===== config.mk =====
export PLATFORM = asap7
export DESIGN_NAME = gsim_rd_sched
export DESIGN_NICKNAME = d
export VERILOG_FILES = /design/src/rtl/gsim_rd_sched.sv
export SDC_FILE = /design/constraint.sdc
export NUM_CORES = 1
export LEC_CHECK = 0
export ABC_AREA = 1
export BUFFER_PORTS_ARGS = -buffer_cell BUFx2_ASAP7_75t_R
export CAP_MARGIN = 10
export CORE_AREA = 1 1 17.8 18
export CORNER = TC
export DETAILED_ROUTE_END_ITERATION = 12
export DIE_AREA = 0 0 18.8 19
export GPL_TIMING_DRIVEN = 1
export PLACE_DENSITY_LB_ADDON = 0.25
export REMOVE_ABC_BUFFERS = 1
export SETUP_SLACK_MARGIN = 50.0
export SLEW_MARGIN = 20
export SYNTH_ARGS = -nofsm -noshare
export SYNTH_HDL_FRONTEND = slang
export SYNTH_SLANG_ARGS = --single-unit
export TNS_END_PERCENT = 5

===== constraint.sdc =====
# times in ps, capacitances in fF
create_clock -name i_clk -period 1225 [get_ports i_clk]
set_clock_uncertainty 15 [all_clocks]
set_input_delay 61.25 -clock i_clk [delete_from_list [all_inputs] [get_ports i_clk]]
set_output_delay 61.25 -clock i_clk [all_outputs]
set_load 0.5 [all_outputs]

===== src/rtl/gsim_rd_sched.sv =====
// gsim_rd_sched: matrix-memory read scheduler and beat tagger for the GSIM Gauss-Seidel datapath.
// Define GSIM_SCHED_PERF_EN to add the saturating stall-cycle counter on o_perf_stall.
module gsim_rd_sched #(
  parameter int ITERS     = 16,
  parameter int MAX_OUTST = 4,
  parameter int ADDR_W    = 10
) (
  input  logic              i_clk,
  input  logic              i_reset,
  input  logic              i_module_en,
  input  logic [4:0]        i_matrix_num,
  output logic              o_proc_done,
  output logic              o_mem_rreq,
  output logic [ADDR_W-1:0] o_mem_addr,
  input  logic              i_mem_rrdy,
  input  logic              i_mem_dout_vld,
  input  logic [255:0]      i_mem_dout,
  input  logic              i_dp_stall,
  input  logic              i_dp_mat_done,
  output logic              o_beat_vld,
  output logic [255:0]      o_beat_data,
  output logic              o_beat_phase,
  output logic [3:0]        o_beat_iter,
  output logic [4:0]        o_beat_col,
  output logic              o_beat_last,
  output logic [4:0]        o_mat_idx,
  output logic              o_err
`ifdef GSIM_SCHED_PERF_EN
  ,
  output logic [15:0]       o_perf_stall
`endif
);

  localparam int PTR_W = (MAX_OUTST > 1) ? $clog2(MAX_OUTST) : 1;
  localparam int FD    = 1 << PTR_W;

  typedef enum logic [2:0] {S_IDLE, S_LOAD, S_ITER, S_DRAIN, S_DONE} state_e;
  typedef struct packed {
    logic       phase;
    logic [3:0] iter;
    logic [4:0] col;
  } tag_t;

  state_e            state_q, state_d;
  logic [4:0]        mat_idx_q, mat_idx_d, mat_num_q, mat_num_d, col_q, col_d;
  logic [3:0]        iter_q, iter_d, cnt_q, cnt_d;
  logic [PTR_W-1:0]  wr_ptr_q, wr_ptr_d, rd_ptr_q, rd_ptr_d;
  logic              rreq_q, rreq_d, done_q, done_d, seen_q, seen_d, err_q, err_d;
  logic [ADDR_W-1:0] addr_q, addr_d;
  tag_t              fifo_q [FD];
  tag_t              push_tag, head;
  logic              accept, pop, fifo_empty, remain, hold;

  function automatic logic [PTR_W-1:0] ptr_inc(input logic [PTR_W-1:0] p);
    return (p == PTR_W'(MAX_OUTST - 1)) ? '0 : p + PTR_W'(1);
  endfunction

  assign accept     = rreq_q & i_mem_rrdy;
  assign fifo_empty = (cnt_q == 4'd0);
  assign pop        = i_mem_dout_vld & ~fifo_empty;
  assign hold       = rreq_q & ~i_mem_rrdy;
  assign head       = fifo_q[rd_ptr_q];
  assign push_tag   = '{phase: (state_q == S_ITER), iter: iter_q, col: col_q};

  always_comb begin
    // NOTE: every signal gets its default before the case so no path can infer a latch.
    state_d   = state_q;
    mat_idx_d = mat_idx_q;
    mat_num_d = mat_num_q;
    col_d     = col_q;
    iter_d    = iter_q;
    seen_d    = seen_q | i_dp_mat_done;
    err_d     = err_q | (i_mem_dout_vld & fifo_empty);
    cnt_d     = cnt_q + {3'b000, accept} - {3'b000, pop};
    wr_ptr_d  = accept ? ptr_inc(wr_ptr_q) : wr_ptr_q;
    rd_ptr_d  = pop ? ptr_inc(rd_ptr_q) : rd_ptr_q;
    unique case (state_q)
      S_IDLE: begin
        seen_d = 1'b0;
        if (i_module_en) begin
          mat_num_d = i_matrix_num;
          mat_idx_d = '0;
          col_d     = '0;
          iter_d    = '0;
          state_d   = (i_matrix_num == 5'd0) ? S_DONE : S_LOAD;
        end
      end
      S_LOAD: if (accept) begin
        if (col_q == 5'd16) begin
          state_d = S_ITER;
          col_d   = '0;
          iter_d  = '0;
        end else col_d = col_q + 5'd1;
      end
      S_ITER: if (accept) begin
        if (col_q == 5'd15) begin
          col_d = '0;
          if (iter_q == 4'(ITERS - 1)) state_d = S_DRAIN;
          else                         iter_d  = iter_q + 4'd1;
        end else col_d = col_q + 5'd1;
      end
      S_DRAIN: if ((cnt_q == 4'd0) && (seen_q || i_dp_mat_done)) begin
        seen_d = 1'b0;
        col_d  = '0;
        iter_d = '0;
        if (mat_idx_q == mat_num_q - 5'd1) state_d = S_DONE;
        else begin
          mat_idx_d = mat_idx_q + 5'd1;
          state_d   = S_LOAD;
        end
      end
      S_DONE: begin
        seen_d = 1'b0;
        if (!i_module_en) state_d = S_IDLE;
      end
      default: state_d = S_IDLE;
    endcase

    done_d = (state_d == S_DONE) & i_module_en;

    // An unaccepted request is held as-is; otherwise raise the next one if the phase still has work.
    remain = (state_d == S_LOAD) || (state_d == S_ITER);
    rreq_d = 1'b0;
    addr_d = addr_q;
    if (hold) rreq_d = 1'b1;
    else if (remain && !i_dp_stall && (cnt_d < 4'(MAX_OUTST))) begin
      rreq_d = 1'b1;
      addr_d = ADDR_W'({mat_idx_d, 4'b0000}) + ADDR_W'(mat_idx_d) + ADDR_W'(col_d);
    end
  end

  always_ff @(posedge i_clk) begin
    if (i_reset) begin
      state_q   <= S_IDLE;
      mat_idx_q <= '0;
      mat_num_q <= '0;
      col_q     <= '0;
      iter_q    <= '0;
      cnt_q     <= '0;
      wr_ptr_q  <= '0;
      rd_ptr_q  <= '0;
      rreq_q    <= 1'b0;
      addr_q    <= '0;
      done_q    <= 1'b0;
      seen_q    <= 1'b0;
      err_q     <= 1'b0;
      // NOTE: the tag store is only a few flops, so it is cleared too and the tag outputs read 0 after reset.
      for (int i = 0; i < FD; i++) fifo_q[i] <= '0;
    end else begin
      // NOTE: non-blocking assignments so every flop samples the pre-edge values.
      state_q   <= state_d;
      mat_idx_q <= mat_idx_d;
      mat_num_q <= mat_num_d;
      col_q     <= col_d;
      iter_q    <= iter_d;
      cnt_q     <= cnt_d;
      wr_ptr_q  <= wr_ptr_d;
      rd_ptr_q  <= rd_ptr_d;
      rreq_q    <= rreq_d;
      addr_q    <= addr_d;
      done_q    <= done_d;
      seen_q    <= seen_d;
      err_q     <= err_d;
      if (accept) fifo_q[wr_ptr_q] <= push_tag;
    end
  end

  assign o_proc_done  = done_q;
  assign o_mem_rreq   = rreq_q;
  assign o_mem_addr   = addr_q;
  assign o_beat_vld   = pop;
  assign o_beat_data  = i_mem_dout;
  assign o_beat_phase = head.phase;
  assign o_beat_iter  = head.iter;
  assign o_beat_col   = head.col;
  assign o_beat_last  = pop & head.phase & (head.iter == 4'(ITERS - 1)) & (head.col == 5'd15);
  assign o_mat_idx    = mat_idx_q;
  assign o_err        = err_q;

`ifdef GSIM_SCHED_PERF_EN
  logic [15:0] perf_q, perf_d;
  logic        stall_evt;

  // Counts both a presented-but-refused request and a wanted request held back by stall or credit.
  always_comb begin
    stall_evt = hold | (remain & ~rreq_d);
    perf_d    = perf_q;
    if ((state_q == S_IDLE) && (state_d == S_LOAD)) perf_d = '0;
    else if (stall_evt && (perf_q != 16'hFFFF))     perf_d = perf_q + 16'd1;
  end

  always_ff @(posedge i_clk) begin
    if (i_reset) perf_q <= '0;
    else         perf_q <= perf_d;
  end

  assign o_perf_stall = perf_q;
`endif

endmodule


==> results of run 1 <==
## sequential cells by signal, summed over array words and instances, names as in the netlist, named ones only
name and count:
cnt_q 4, o_err 1, o_mat_idx 5, fifo_q 40, mat_num_q 5, o_proc_done 1, state_q 3, rd_ptr_q 2
o_mem_addr 10, iter_q 4, seen_q 1, col_q 5, o_mem_rreq 1, wr_ptr_q 2
## synth_stat cells (4+ instances only)
cell type    n  area [sq um]
AND2x2      17          1.49
AND3x1      23          2.01
AO21x1      54          4.72
AO22x1      37          4.86
AO32x1       4         0.467
AOI211x1     4         0.700
AOI21x1     21          2.45
BUFx2      271          19.8
DFFHQNx1    86          25.1
FAx1         5          1.02
INVx1      116          5.07
INVx2        6         0.350
NAND2x1     31          2.71
NAND2x2      5         0.729
NOR2x1      45          3.94
NOR2x2       6         0.875
OA211x2      4         0.467
OA21x2      33          3.37
OAI21x1     16          1.87
OR3x1        8         0.700
XNOR2x2      4         0.642
XOR2x2       7          1.12
## power groups by stage
stage	Clock, uW	Sequential (uW)	Combinational [uW]
floorplan	0	106	57.4
global placement	0	108	73.9
detailed placement	0	108	74.2
CTS	60.7	104	74.7
global route	63.2	104	78.2
finish	60.8	104	74.6
## worst register-to-register path: stages, from the launching register on
cell and delay [ps]:
DFFHQNx1 87, NAND3x1 50, OAI21x1 22, NOR2x1 15, NOR2x1 14, OAI21x1 29
NOR3x1 39, OR3x1 38, OA21x2 24, FAx1 89, OR4x2 64, AOI21x1 20
AOI21x1 20, FAx1 28, XNOR2x2 42, OA21x2 23
## routing by layer
metal  track usage  vias to the layer above  share of wire
M7           0.176                        -          0.084
M6           0.208                      152          0.081
M5           0.634                      272           0.40
M4           0.372                      597           0.26
M3           0.102                      528          0.095
M2           0.124                     2650          0.084
M1               -                     1944              -
## cell families after synthesis
family	after synthesis
adder cells (fa/ha/maj)	5
AO/OA/AOI/OAI	176
flip-flops	86
AND/OR/NAND/NOR	154
XOR/XNOR	13
buffers and inverters	397
## through the flow
stage / setup slack (ps) / hold WS, ps / power [uW]
finish: 601 / 5.82 / 240
global route: 581 / 2.53 / 246
CTS: 606 / 6.13 / 239
detailed placement: 614 / 43.6 / 182
global placement: 620 / 43.7 / 182
floorplan: 645 / 40.8 / 164
## cell type report
cell class              instances  area [sq um]  share of cell area
flip-flops and latches         86          25.1               0.325
inverters                     123          5.51              0.0714
well taps                     124          3.62              0.0468
clock buffers                  10          1.36              0.0176
repair buffers                 46          3.37              0.0436
clock inverters                 6          1.06              0.0138
multi-input cells             348          37.2               0.482
## worst paths after layout
| check | startpoint | to |
|---|---|---|
| setup / recovery | mat_num_q[1] | o_mem_addr[6] |
| setup reg to reg | mat_num_q[1] | o_mem_addr[6] |
| hold / removal | i_matrix_num[4] | mat_num_q[4] |
| hold reg to reg | o_mem_addr[9] | o_mem_addr[9] |
==> metrics, run 1 <==
Avg Synthesized Cell Area=~0.11 sq um; CP Depth=15; DIE WIDTH=between 15 and 20 um; CP cell instances=NAND3x1 > OAI21x1 > NOR2x1 > NOR2x1 > OAI21x1 > NOR3x1 > OR3x1 > OA21x2 > FAx1 > OR4x2 > AOI21x1 > AOI21x1 > FAx1 > XNOR2x2 > OA21x2; DR iter-0 viols=slightly below 100; setup violators final=0; num rows=between 60 and 70; commonest non-fill, non-tap cell in the layout=INVx1; M3 WL=760 um; worst vdd ir=~0.00078 V; Routed Antenna Nets=0; share of layout cells above drive strength 1=0.246; fill count=1280; wire length on M4=between 2 and 2.5 mm; Tot GR Track Use=0.265; Fin. Hold Viols=0; Clock Pin Slew Worst Setup and Hold Paths=33 ps; GRT overflow=0; last weighted congestion value of the routability-driven placer=approximately 0.87; Rel. slew slack=0.358; simple-gate portion of the synthesized area=0.168; final cycle utilization of the critical path=0.509; P_leak=between 0.06 and 0.07 uW; number of synthesis warnings=1; prevailing post-synth register cell=DFFHQNx1; first-pass GRT wire length=about 9 mm; Ports=554; setup TNS=0 ps; wire length per cell=about 11 um; xor/xnor share of the synthesized area=0.0240; CTS tree=built; RSZ-0062 raised after global routing=false; internal cell power=156 uW; Synth Instances=~830; hold-fix buffers at CTS=4; clock buffer count from CTS=9; Buffers on Ports=between 40 and 50; hold depth=2; Final Instance Area=around 77 sq um; Synth Register Bits=86; Post-CTS Setup Inserts=0; Flop pwr share=0.435; area post-placement=74.5 sq um; DRT M2 WL=about 670 um; Compound-Gate Fraction of Synth Area=0.219; Hold Path Class=input pin to flip-flop; clock tree sinks=86; Net count, final=about 890; Non-Filler Instances=~740; post-layout util=0.275; Peak Freq=around 1600 MHz; NetSw=~84 uW; routed wire length=roughly 8 mm; vias per cell=a little over 8; diode count=0; post-CTS sizing=0; Switching Share=0.349; Cells after DPL=723; minimum clock period=about 620 ps; share of the yosys chip area belonging to registers=0.285; distinct cell type count after synthesis=38; CP startpoint kind=flip-flop; Adder-Cell Fraction of Synth Area=0.0116; H-tree depth=3; CORE AREA=between 200 and 300 sq um; DRT Pass-1 Iters=4; CP endpoint kind=flip-flop; die area=357 sq um; CTS max path bufs=2; Clock Latency Late Sink=between 60 and 70 ps; Slew @ Worst Pin=~200 ps; flop-to-flop setup slack=~600 ps; Crit path max-delay family=simple AND/OR/NAND/NOR gates; largest net degree at the start of global routing=31; pwr dens=approximately 3100 mW/mm^2; max incr delay on CP=just under 90 ps; Syn-to-layout area delta=-12.3%; most frequent cells in the layout=INVx1, DFFHQNx1, AO21x1, NOR2x1, BUFx2; clock power share=0.254; Max Cap Violations=0; Slowest cell on crit path=FAx1; main combinational cell family by area after synthesis=buffers and inverters; die height=approximately 19 um; critical path class=flip-flop to flip-flop; max-slew violation count=0; ys async rst share=0; Bufs and invs on worst path=0; worst-path fanout max=6; critical path data required time=~1300 ps; drt drc=0; Root Buffer=BUFx4; R2R depth=15; post-DP HPWL=approximately 7.6 mm; Logic pwr share=0.311; status=completed; Post-Syn Area=just under 90 sq um; Starting Density=0.314; arrival time worst endpoint=slightly below 700 ps; DR vias=6143; vias in the first global route=approximately 5200
No activity file was read; power rests on OpenSTA's default activity.
==> run 2: changes to the inputs <==
--- a/config.mk
+++ b/config.mk
@@ -5,13 +5,13 @@
 export SDC_FILE = /design/constraint.sdc
 export NUM_CORES = 1
 export LEC_CHECK = 0
-export ABC_AREA = 1
+export ABC_AREA = 0
 export BUFFER_PORTS_ARGS = -buffer_cell BUFx2_ASAP7_75t_R
 export CAP_MARGIN = 10
-export CORE_AREA = 1 1 17.8 18
+export CORE_AREA = 1 1 17.9 18.1
 export CORNER = TC
 export DETAILED_ROUTE_END_ITERATION = 12
-export DIE_AREA = 0 0 18.8 19
+export DIE_AREA = 0 0 18.9 19.1
 export GPL_TIMING_DRIVEN = 1
 export PLACE_DENSITY_LB_ADDON = 0.25
 export REMOVE_ABC_BUFFERS = 1
==> constraint.sdc (replaced) <==
# times in ps, capacitances in fF
create_clock -name i_clk -period 544 [get_ports i_clk]
set_clock_uncertainty 15 [all_clocks]
set_input_delay 27.2 -clock i_clk [delete_from_list [all_inputs] [get_ports i_clk]]
set_output_delay 27.2 -clock i_clk [all_outputs]
set_load 0.5 [all_outputs]
==> run 2 against run 1 <==
  * The flow now finishes with violations (setup timing)
  * Routed wire length grew 2.7%
  * Register-to-register slack got worse by 630 ps
  * Clock-buffer cell count increased by 3
  * Synthesized area increased by 3.8%
  * Power grew 140%
  * Flip-flop and latch count stayed put
  * Largest power group unchanged
==> metrics, run 2 <==
status=complete, but fails checks (was completed); failing checks=setup timing; critical path class=flip-flop to flip-flop (unchanged); worst vdd ir=0.00243 V (was 0.000784 V); Peak Freq=1760 MHz (was 1600 MHz); post-layout util=0.302 (was 0.275); DR iter-0 viols=194 (was 97); DR vias=6941 (was 6143); share of layout cells above drive strength 1=0.395 (was 0.246); Fin. Hold Viols=0 (unchanged); Routed Antenna Nets=0 (unchanged); routed wire length=8.23 mm (was 8.01 mm); max-slew violation count=0 (unchanged); setup ws final=-25.8 ps (was 601 ps); first-pass GRT wire length=9.39 mm (was 9.01 mm); Net count, final=955 (was 887); Avg Synthesized Cell Area=0.110 sq um (was 0.106 sq um); synth top area cells=DFFHQNx1, BUFx2, OAI21x1, AO21x1, OR3x1 (was DFFHQNx1, BUFx2, INVx1, AO22x1, AO21x1); NetSw=181 uW (was 83.6 uW); clock power share=0.245 (was 0.254); Post-Syn Area=91.3 sq um (was 88.0 sq um); last weighted congestion value of the routability-driven placer=0.891 (was 0.868); CORE AREA=287 sq um (was 280 sq um); CTS tree=built (unchanged); Slew @ Worst Pin=151 ps (was 205 ps); Max Cap Violations=0 (unchanged); Final Instance Area=86.6 sq um (was 77.2 sq um); Switching Share=0.319 (was 0.349); vias in the first global route=5823 (was 5209); share of the yosys chip area belonging to registers=0.275 (was 0.285); H-tree depth=3 (unchanged); max reg flops=40 (unchanged); final cycle utilization of the critical path=1.05 (was 0.509); leading area contributor after synthesis=DFFHQNx1 (unchanged); Biggest register=fifo_q (unchanged); pwr dens=6530 mW/mm^2 (was 3100 mW/mm^2); number of synthesis warnings=1 (unchanged); most frequent cells in the layout=DFFHQNx1, BUFx3, INVx1, BUFx2, AO21x1 (was INVx1, DFFHQNx1, AO21x1, NOR2x1, BUFx2); CTS max path bufs=2 (unchanged); GR Util M2=0.137 (was 0.124); DRT Pass-1 Iters=4 (unchanged); Tot GR Track Use=0.269 (was 0.265); Logic pwr share=0.354 (was 0.311); Flop pwr share=0.401 (was 0.435); Synth top area share=0.275 (was 0.285); internal cell power=385 uW (was 156 uW); post-place setup slack=-28.7 ps (was 614 ps); Top Usage Layer GRT=M5 (unchanged); Starting Density=0.319 (was 0.314); prevailing post-synth register cell=DFFHQNx1 (unchanged); CP endpoint kind=flip-flop (unchanged); CP startpoint kind=flip-flop (unchanged); DIE WIDTH=18.9 um (was 18.8 um); minimum clock period=570 ps (was 624 ps); clock tree sinks=86 (unchanged); post-DP HPWL=7.74 mm (was 7.60 mm); drt drc=0 (unchanged); die height=19.1 um (was 19 um); Hold Path Class=input pin to flip-flop (unchanged); distinct cell type count after synthesis=43 (was 38); Clock Pin Slew Worst Setup and Hold Paths=29 ps (was 33 ps); critical path data required time=592 ps (was 1275 ps); arrival time worst endpoint=618 ps (was 673 ps); area post-placement=82.3 sq um (was 74.5 sq um); clock buffer count from CTS=9 (unchanged); P_leak=0.0869 uW (was 0.0665 uW); diode count=0 (unchanged); num rows=63 (was 62); Synth Instances=831 (unchanged); RSZ-0062 raised after global routing=true (was false); top post-synthesis cells by count=BUFx2, DFFHQNx1, INVx1 (was BUFx2, INVx1, DFFHQNx1); routing usage on M3=0.117 (was 0.102); ys async rst share=0 (unchanged); largest net degree at the start of global routing=49 (was 31); die area=361 sq um (was 357 sq um); Rel. slew slack=0.527 (was 0.358); Ports=554 (unchanged); vias per cell=8.55 (was 8.27); most frequent cell after synthesis=BUFx2 (unchanged); Cells after DPL=772 (was 723); Non-Filler Instances=812 (was 743); M4 Usage GRT=0.370 (was 0.372); wire length per cell=10.1 um (was 10.8 um); worst-path fanout max=4 (was 6); Clock Latency Late Sink=68 ps (was 70 ps); Synth Register Bits=86 (unchanged); Root Buffer=BUFx4 (unchanged); Syn-to-layout area delta=-5.14% (was -12.3%); Buffers on Ports=41 (unchanged); setup violators final=2 (was 0); GRT overflow=0 (unchanged); commonest non-fill, non-tap cell in the layout=DFFHQNx1 (was INVx1)
[run 2: cell types whose count changed after synthesis, sizes merged, moves of 10 or more]
cell,before,now
NOR2,51,30
OR3,8,39
AO21,55,41
AO22,37,1
OAI21,16,39
AOI21,21,6
AND2,17,27
OA21,33,16
BUF,274,294
OA211,4,26
OAI22,0,10
AND4,4,16
INV,123,66
[run 2: path summary, 6_finish.rpt]
path | from | endpoint | slack, ps | cells after the start
min | i_module_en | o_proc_done | 4 | 4
max | mat_num_q[0] | o_mem_addr[5] | -26 | 19
max reg2reg | mat_num_q[0] | o_mem_addr[5] | -26 | 19
min reg2reg | fifo_q[3][8] | fifo_q[3][8] | 37 | 1
[run 2: power by group through the flow]
stage | Clock [uW] | Combinational [uW] | Sequential (uW)
after detailed placement | 0 | 195 | 236
after floorplan | 0 | 134 | 243
after CTS | 139 | 199 | 227
after global placement | 0 | 194 | 235
final | 139 | 200 | 227
after global routing | 144 | 209 | 228
[run 2: final cells by class]
| cell class | count | area, sq um |
|---|---|---|
| clock buffer | 13 | 1.88 |
| sequential | 86 | 25.1 |
| tap | 126 | 3.67 |
| clock inverter | 2 | 0.219 |
| inverter | 66 | 2.97 |
| fill | 1279 | 200 |
| timing repair buffer | 134 | 11.0 |
| multi-input combinational | 385 | 41.8 |
[run 2: logic make-up after synthesis]
group | after synthesis | share of synthesized area
fa+ha+maj | 6 | 0.0126
xor+xnor | 18 | 0.0316
flops | 86 | 0.275
buf+inv | 360 | 0.268
compound gates | 158 | 0.203
simple gates | 203 | 0.210
[run 2: stage by stage]
step	hold WS [ps]	power, uW	TNS, ps
detailed placement	37.7	431	-63.4
global route	2.36	581	-88.3
CTS	0.853	565	-38.4
floorplan	6.91	377	-252
finish	3.89	566	-45.1
global placement	37.2	430	-40.4
[run 2: critical path: stages (launching register included)]
cell and delay [ps]:
DFFHQNx1 57, BUFx3 27, BUFx3 20, NAND2x1 14, OAI21x1 10, OA31x2 33, OAI21x1 14, NAND2x1 15
OA211x2 32, AO21x1 28, INVx2 14, FAx1 50, INVx1 19, AND2x2 24, AO32x1 29, OA33x2 40
AND2x4 22, FAx1 40, OR2x2 26, OA211x2 34
[run 2: per-layer routing]
metal / part of all wire / wire length (um)
M7: 0.066 / 543
M6: 0.078 / 642
M5: 0.41 / 3350
M4: 0.25 / 2060
M3: 0.11 / 893
M2: 0.090 / 743
[run 2: what timing repair did]
action	in CTS	in global routing
hold endpoints to repair	12	1
gates resized for setup	8	1
hold buffers	17	1
setup buffers	5	2
pin swaps	16	8
setup endpoints to repair	7	7
